<file path="src/rtl/dct_pkg.sv">
// Shared types and helpers for the DCT datapath stages.
// Latency: n/a (declarations only).
// Backpressure: n/a.
// Contents: default lane widths and rows per block, lane typedefs, and sat_s(),
// a signed clamp to a w-bit two's-complement range.
package dct_pkg;

   localparam int IN_W_DEF  = 12;
   localparam int OUT_W_DEF = 8;
   localparam int ROWS_DEF  = 4;

   typedef logic signed [IN_W_DEF-1:0]  lane_in_t;
   typedef logic signed [OUT_W_DEF-1:0] lane_out_t;

   // Clamp v into [-2**(w-1), 2**(w-1)-1]; w must be in 2..31.
   function automatic logic signed [31:0] sat_s(input logic signed [31:0] v, input int w);
      logic signed [31:0] hi;
      logic signed [31:0] lo;
      hi = (32'sd1 <<< (w - 1)) - 32'sd1;
      lo = -(32'sd1 <<< (w - 1));
      if (v > hi)
         return hi;
      else if (v < lo)
         return lo;
      else
         return v;
   endfunction

endpackage

</file>
<file path="src/rtl/treatment_inv_lane.sv">
// One lane of inverse-transform output treatment: round, arithmetic shift, clamp.
// Latency: combinational.
// Backpressure: none; the caller owns all handshaking.
// Ports: i_x signed IN_W-bit input; o_y signed OUT_W-bit clamped result; o_sat high when
// the rounded value fell outside the OUT_W range and was clamped.
module treatment_inv_lane
   import dct_pkg::*;
#(
   parameter int IN_W  = IN_W_DEF,
   parameter int OUT_W = OUT_W_DEF,
   parameter int SHIFT = 2
) (
   input  logic signed [IN_W-1:0]  i_x,
   output logic signed [OUT_W-1:0] o_y,
   output logic                    o_sat
);

   // Rounding constant: half an LSB of the shifted result, zero when SHIFT is 0.
   localparam logic signed [IN_W:0] HALF = (IN_W+1)'((1 << SHIFT) >> 1);

   logic signed [IN_W:0] w_ext;
   logic signed [IN_W:0] w_sum;
   logic signed [IN_W:0] w_r;
   logic signed [31:0]   w_r32;
   logic signed [31:0]   w_y32;

   // One bit of headroom so the rounding add never overflows.
   assign w_ext = $signed({i_x[IN_W-1], i_x});
   assign w_sum = w_ext + HALF;
   assign w_r   = w_sum >>> SHIFT;
   assign w_r32 = 32'(w_r);
   assign w_y32 = sat_s(w_r32, OUT_W);

   assign o_y   = w_y32[OUT_W-1:0];
   assign o_sat = (w_y32 != w_r32);

endmodule

</file>
<file path="src/rtl/treatment_inv.sv">
// Inverse-transform output treatment: per-lane round/shift/clamp of a 4-lane row, block-row tagging.
// Latency: 2 cycles from input handshake to out_valid; 1 row per cycle throughput.
// Backpressure: 2-stage valid/ready pipe, in_ready = !s1_full | s2 can advance (no in_valid path).
// Ports: clk/rst (sync, active high); in_valid/in_ready/in_data row input; out_valid/out_ready/
// out_data/out_last row output; sat_clr clears sat_cnt, the saturating count of clamped lanes.
module treatment_inv
   import dct_pkg::*;
#(
   parameter int IN_W  = IN_W_DEF,
   parameter int OUT_W = OUT_W_DEF,
   parameter int SHIFT = 2,
   parameter int ROWS  = ROWS_DEF,
   parameter int CNT_W = 16
) (
   input  logic                      clk,
   input  logic                      rst,
   input  logic                      in_valid,
   output logic                      in_ready,
   input  logic [3:0][IN_W-1:0]      in_data,
   output logic                      out_valid,
   input  logic                      out_ready,
   output logic [3:0][OUT_W-1:0]     out_data,
   output logic                      out_last,
   input  logic                      sat_clr,
   output logic [CNT_W-1:0]          sat_cnt
);

   localparam int RW = (ROWS > 1) ? $clog2(ROWS) : 1;

   logic                   r_s1_vld;
   logic [3:0][IN_W-1:0]   r_s1_dat;
   logic                   r_out_vld;
   logic [3:0][OUT_W-1:0]  r_out_dat;
   logic [RW-1:0]          r_row;
   logic [CNT_W-1:0]       r_sat_cnt;

   logic                   w_s2_adv;
   logic                   w_s1_adv;
   logic                   w_s1_xfer;
   logic [3:0][OUT_W-1:0]  w_y;
   logic [3:0]             w_sat;
   logic [2:0]             w_nsat;
   logic [CNT_W:0]         w_cnt_sum;

   assign w_s2_adv  = !r_out_vld | out_ready;
   assign w_s1_adv  = !r_s1_vld | w_s2_adv;
   assign w_s1_xfer = r_s1_vld & w_s2_adv;

   // S1 holds the raw row; round and clamp are evaluated between S1 and the output
   // registers, so the clamp flags line up with the S1->S2 transfer that counts them.
   for (genvar g = 0; g < 4; g++) begin : g_lane
      treatment_inv_lane #(
         .IN_W  (IN_W),
         .OUT_W (OUT_W),
         .SHIFT (SHIFT)
      ) u_lane (
         .i_x   (r_s1_dat[g]),
         .o_y   (w_y[g]),
         .o_sat (w_sat[g])
      );
   end

   assign w_nsat    = 3'(w_sat[0]) + 3'(w_sat[1]) + 3'(w_sat[2]) + 3'(w_sat[3]);
   assign w_cnt_sum = {1'b0, r_sat_cnt} + (CNT_W+1)'(w_nsat);

   always_ff @(posedge clk) begin
      if (rst) begin
         r_s1_vld  <= 1'b0;
         r_s1_dat  <= '0;
         r_out_vld <= 1'b0;
         r_out_dat <= '0;
         r_row     <= '0;
         r_sat_cnt <= '0;
      end else begin
         if (w_s1_adv) begin
            r_s1_vld <= in_valid;
            if (in_valid)
               r_s1_dat <= in_data;
         end
         if (w_s2_adv) begin
            r_out_vld <= r_s1_vld;
            if (r_s1_vld)
               r_out_dat <= w_y;
         end
         if (r_out_vld && out_ready)
            r_row <= (r_row == RW'(ROWS - 1)) ? '0 : r_row + RW'(1);
         // Clear wins over a same-cycle increment; the sum saturates instead of wrapping.
         if (sat_clr)
            r_sat_cnt <= '0;
         else if (w_s1_xfer)
            r_sat_cnt <= w_cnt_sum[CNT_W] ? '1 : w_cnt_sum[CNT_W-1:0];
      end
   end

   assign in_ready  = w_s1_adv;
   assign out_valid = r_out_vld;
   assign out_data  = r_out_dat;
   assign out_last  = r_out_vld & (r_row == RW'(ROWS - 1));
   assign sat_cnt   = r_sat_cnt;

endmodule
</file>
<file path="config.mk">
export PLATFORM = ihp-sg13g2
export DESIGN_NAME = treatment_inv
export DESIGN_NICKNAME = d
export VERILOG_FILES = /design/src/rtl/dct_pkg.sv /design/src/rtl/treatment_inv_lane.sv /design/src/rtl/treatment_inv.sv
export SDC_FILE = /design/constraint.sdc
export NUM_CORES = 1
export LEC_CHECK = 0
export ABC_AREA = 1
export BUFFER_PORTS_ARGS = -buffer_cell sg13g2_buf_2
export CAP_MARGIN = 30
export CORE_MARGIN = 20
export CORE_UTILIZATION = 55
export CTS_CLUSTER_DIAMETER = 200
export CTS_CLUSTER_SIZE = 6
export DETAILED_ROUTE_END_ITERATION = 8
export HOLD_SLACK_MARGIN = 0.12
export PLACE_DENSITY_LB_ADDON = 0.25
export SLEW_MARGIN = 20
export SYNTH_ARGS = -nofsm -noshare
export SYNTH_HDL_FRONTEND = slang
export SYNTH_SLANG_ARGS = --single-unit
</file>
<file path="constraint.sdc">
create_clock -name clk -period 2.7 [get_ports clk]
set_input_delay 0.54 -clock clk [delete_from_list [all_inputs] [get_ports clk]]
set_output_delay 0.54 -clock clk [all_outputs]
set_load 0.005 [all_outputs]
</file>
==> flow_metrics.env <==
export IMPL_wl_metal4_um=567
export IMPL_period_share_pct=87.2
export IMPL_final_layout_size_suffix_gt1_share_pct=17.3
export IMPL_clkLatencyLatePin_ns=0.34
export IMPL_start_util_pct=57.0
export IMPL_area_growth_pct=24.1
export IMPL_post_dp_hpwl_mm=13.4
export IMPL_fmax_mhz=425
export IMPL_rows=32
export IMPL_clockBufferDepth=2
export IMPL_fin_crit_ns=2.35
export IMPL_p_leak_nw=331
export IMPL_fp_dieH_um=165
export IMPL_gp_congestion=0.519
export IMPL_yosysWarnings=1
export IMPL_hold_violations=0
export IMPL_path_class="flop to flop"
export IMPL_fill_cells=736
export IMPL_die_w_um=165
export IMPL_grt_pass1_vias=4197
export IMPL_post_route_drc_count=0
export IMPL_numCtsBuffers=17
export IMPL_hold_worst_slack_ns=0.305
export IMPL_grt_max_degree=17
export IMPL_drt_initial_drc_count=254
export IMPL_taps=0
export IMPL_drv_fanout=1
export IMPL_h_tree_depth=4
export IMPL_rsz0062_at_grt="no"
export IMPL_cts_sinks=96
export IMPL_firstDrtPassIters=4
export IMPL_grt_pass1_wl_mm=26.0
export IMPL_antenna_left=0
export IMPL_worst_slew_pin_slew_ns=0.344
export IMPL_ctsHoldBuffers=0
export IMPL_via_per_inst=5.40
export IMPL_vdd_drop_max_uv=7190
export IMPL_fp_dieArea_um2=27200
export IMPL_drv_slew=0
export IMPL_wl_metal3_mm=6.84
export IMPL_max_cap_viol_count=0
export IMPL_synth_cell_type_count=29
export IMPL_r2r_start="r_s1_dat[26]"
export IMPL_vias=4224
export IMPL_regArea_um2=4700
export IMPL_highest_layer="Metal4"
export IMPL_cp_data_required_time_ns=2.91
export IMPL_finalWirelength_mm=16.5
export IMPL_cts_tree="built"
export IMPL_finalClockSkew_ns=0.00525
export IMPL_cp_end_kind="flop"
export IMPL_start_kind="flop"
export IMPL_port_buffers=99
export IMPL_dpl_instance_area_um2=10200
export IMPL_setup_viol=0
export IMPL_multi_input_area_um2=3270
export IMPL_stdcell_area_um2=10700
export IMPL_synthCells=557
export IMPL_routedWlPerCell_um=21.1
export IMPL_gr_total_overflow=0
export IMPL_hold_start="r_s1_dat[37]"
export IMPL_drt_metal2_wl_mm=9.09
export IMPL_core_um2=15100
export IMPL_critPathLaunch="r_s1_dat[26]"
export IMPL_maxSlewHeadroom_pct=86.3
export IMPL_finalNonFillerCells=782
export IMPL_pre_cts_ws_ns=0.206
export IMPL_ys_ff_latch=96
export IMPL_track_usage_pct=8.43
export IMPL_finalSetupTns_ns=0
export IMPL_syn_area_um2=8600
export IMPL_critical_path_max_fanout=8
export IMPL_path_clk_slew_ns=0.04
export IMPL_cp_arrival_ns=2.56
export IMPL_worstHoldPathType="flop to flop"
export IMPL_powerDensity_nw_per_um2=289
export IMPL_finalNetCount=837
export IMPL_dpl_cell_count=760
export IMPL_antenna_found_initial=0
export IMPL_violations="fanout limit"
export IMPL_status="finished with violations"
export IMPL_avgSynthCellArea_um2=15.4
export IMPL_antennaDiodeCount=0
export IMPL_ios=104
export IMPL_ys_seq_area_share_pct=54.7
export IMPL_final_setup_worst_slack_ns=0.346
export IMPL_cts_root_buf="buf_4"
[path summary, 6_finish.rpt]
path / endpoint / slack, ns / cells after the start
worst max-delay path: sat_cnt[12] / 0.35 / 17
worst min-delay path: r_s1_dat[37] / 0.30 / 2
worst max register to register: sat_cnt[12] / 0.35 / 17
worst min register to register: r_s1_dat[37] / 0.30 / 2
[cell usage after synthesis]
master    count  share of area (%)
xnor2_1       9                1.5
or2_2         1               0.13
inv_2         1              0.084
nor3_2        2               0.38
nor2_1       21                1.8
nor2_2        4               0.51
nor3_1        2               0.21
a21oi_1     101                 11
o21ai_1      97                 10
nand3_1      31                3.3
a221oi_1      1               0.17
tiehi         1              0.084
nand4_1       4               0.51
and3_1        2               0.30
buf_2         1               0.11
buf_4         2               0.34
a21o_1        2               0.30
nand2_1      56                4.7
dfrbpq_1     96                 55
buf_1        25                2.1
nand2_2       5               0.63
nand2b_1      5               0.53
a21oi_2       2               0.34
nor4_1        2               0.25
nor2b_2       2               0.30
xor2_1        1               0.17
nor2b_1       2               0.21
inv_1        73                4.6
nand3b_1      6               0.89
[logic make-up (layout without fill, tap and decap cells)]
logic type,after synthesis,in the layout,synth area share [%]
compound gates,203,203,21.7
xor+xnor,10,10,1.69
buf+inv,102,232,7.26
flops,96,96,54.7
other cells,1,96,0.0844
simple gates,145,145,14.6
[layout by cell type, fill, tap and decap left out, types with 2 or more instances in the layout]
| cell | synthesis | layout |
|---|---|---|
| a21oi_1 | 101 | 101 |
| buf_2 | 1 | 101 |
| o21ai_1 | 97 | 97 |
| dfrbpq_1 | 96 | 96 |
| tiehi | 1 | 96 |
| inv_1 | 73 | 73 |
| nand2_1 | 56 | 56 |
| buf_1 | 25 | 40 |
| nand3_1 | 31 | 31 |
| nor2_1 | 21 | 21 |
| buf_8 | 0 | 16 |
| xnor2_1 | 9 | 9 |
| nand3b_1 | 6 | 6 |
| nand2b_1 | 5 | 5 |
| nand2_2 | 5 | 5 |
| nand4_1 | 4 | 4 |
| nor2_2 | 4 | 4 |
| and3_1 | 2 | 2 |
| nor3_1 | 2 | 2 |
| a21o_1 | 2 | 2 |
| nor3_2 | 2 | 2 |
| a21oi_2 | 2 | 2 |
| nor2b_2 | 2 | 2 |
| nor4_1 | 2 | 2 |
| nor2b_1 | 2 | 2 |
[per-stage QoR]
| step | utilization [%] | total power, mW |
|---|---|---|
| 6_report | 70.7 | 3.09 |
| 4_1_cts | 70.4 | 3.11 |
| 3_3_place_gp | 67.8 | 2.31 |
| 5_1_grt | 70.7 | 3.20 |
| 3_5_place_dp | 67.8 | 2.33 |
| 2_1_floorplan | - | 2.22 |
[flip-flops by register name, summed over array words and instances, names as in the netlist]
register / cells
r_s1_dat: 44
r_s1_vld: 1
out_data: 32
out_valid: 1
r_row: 2
sat_cnt: 16
[what timing repair did]
| action | in CTS | in global routing |
|---|---|---|
| setup endpoints to repair | 0 | 8 |
| hold endpoints to repair | 0 | 0 |
| resized for setup | 0 | 1 |
| setup buffers | 0 | 5 |
[critical path, stage by stage (launching register included)]
cell	delay (ns)
dfrbpq_1	0.20
nand3_1	0.15
nor2_2	0.13
nand3_1	0.19
nor3_2	0.13
nor2_2	0.08
o21ai_1	0.14
nand2_2	0.09
a21oi_2	0.11
xnor2_1	0.12
nor2b_2	0.14
nor2b_2	0.06
nor3_2	0.12
nand2_2	0.11
nor2_2	0.13
nand2_2	0.09
buf_2	0.14
a21oi_1	0.10
[layer usage]
| metal | up-vias | global-route usage [%] |
|---|---|---|
| Metal5 | - | 0 |
| Metal4 | 0 | 0 |
| Metal3 | 107 | 12.4 |
| Metal2 | 1813 | 22.4 |
| Metal1 | 2304 | - |
[power breakdown]
group | internal (mW) | total (mW) | switching (mW)
logic | 0.101 | 0.262 | 0.161
registers | 2.02 | 2.05 | 0.0286
clock network | 0.447 | 0.778 | 0.331
[layout make-up]
class / count / area share [%]
inverter: 74 / 3.79
timing repair buffer: 141 / 11.3
multi-input combinational: 358 / 30.6
clock buffer: 17 / 3.67
tie: 96 / 6.53
sequential: 96 / 44.1
Note: power is estimated with default switching activity, not from simulation.
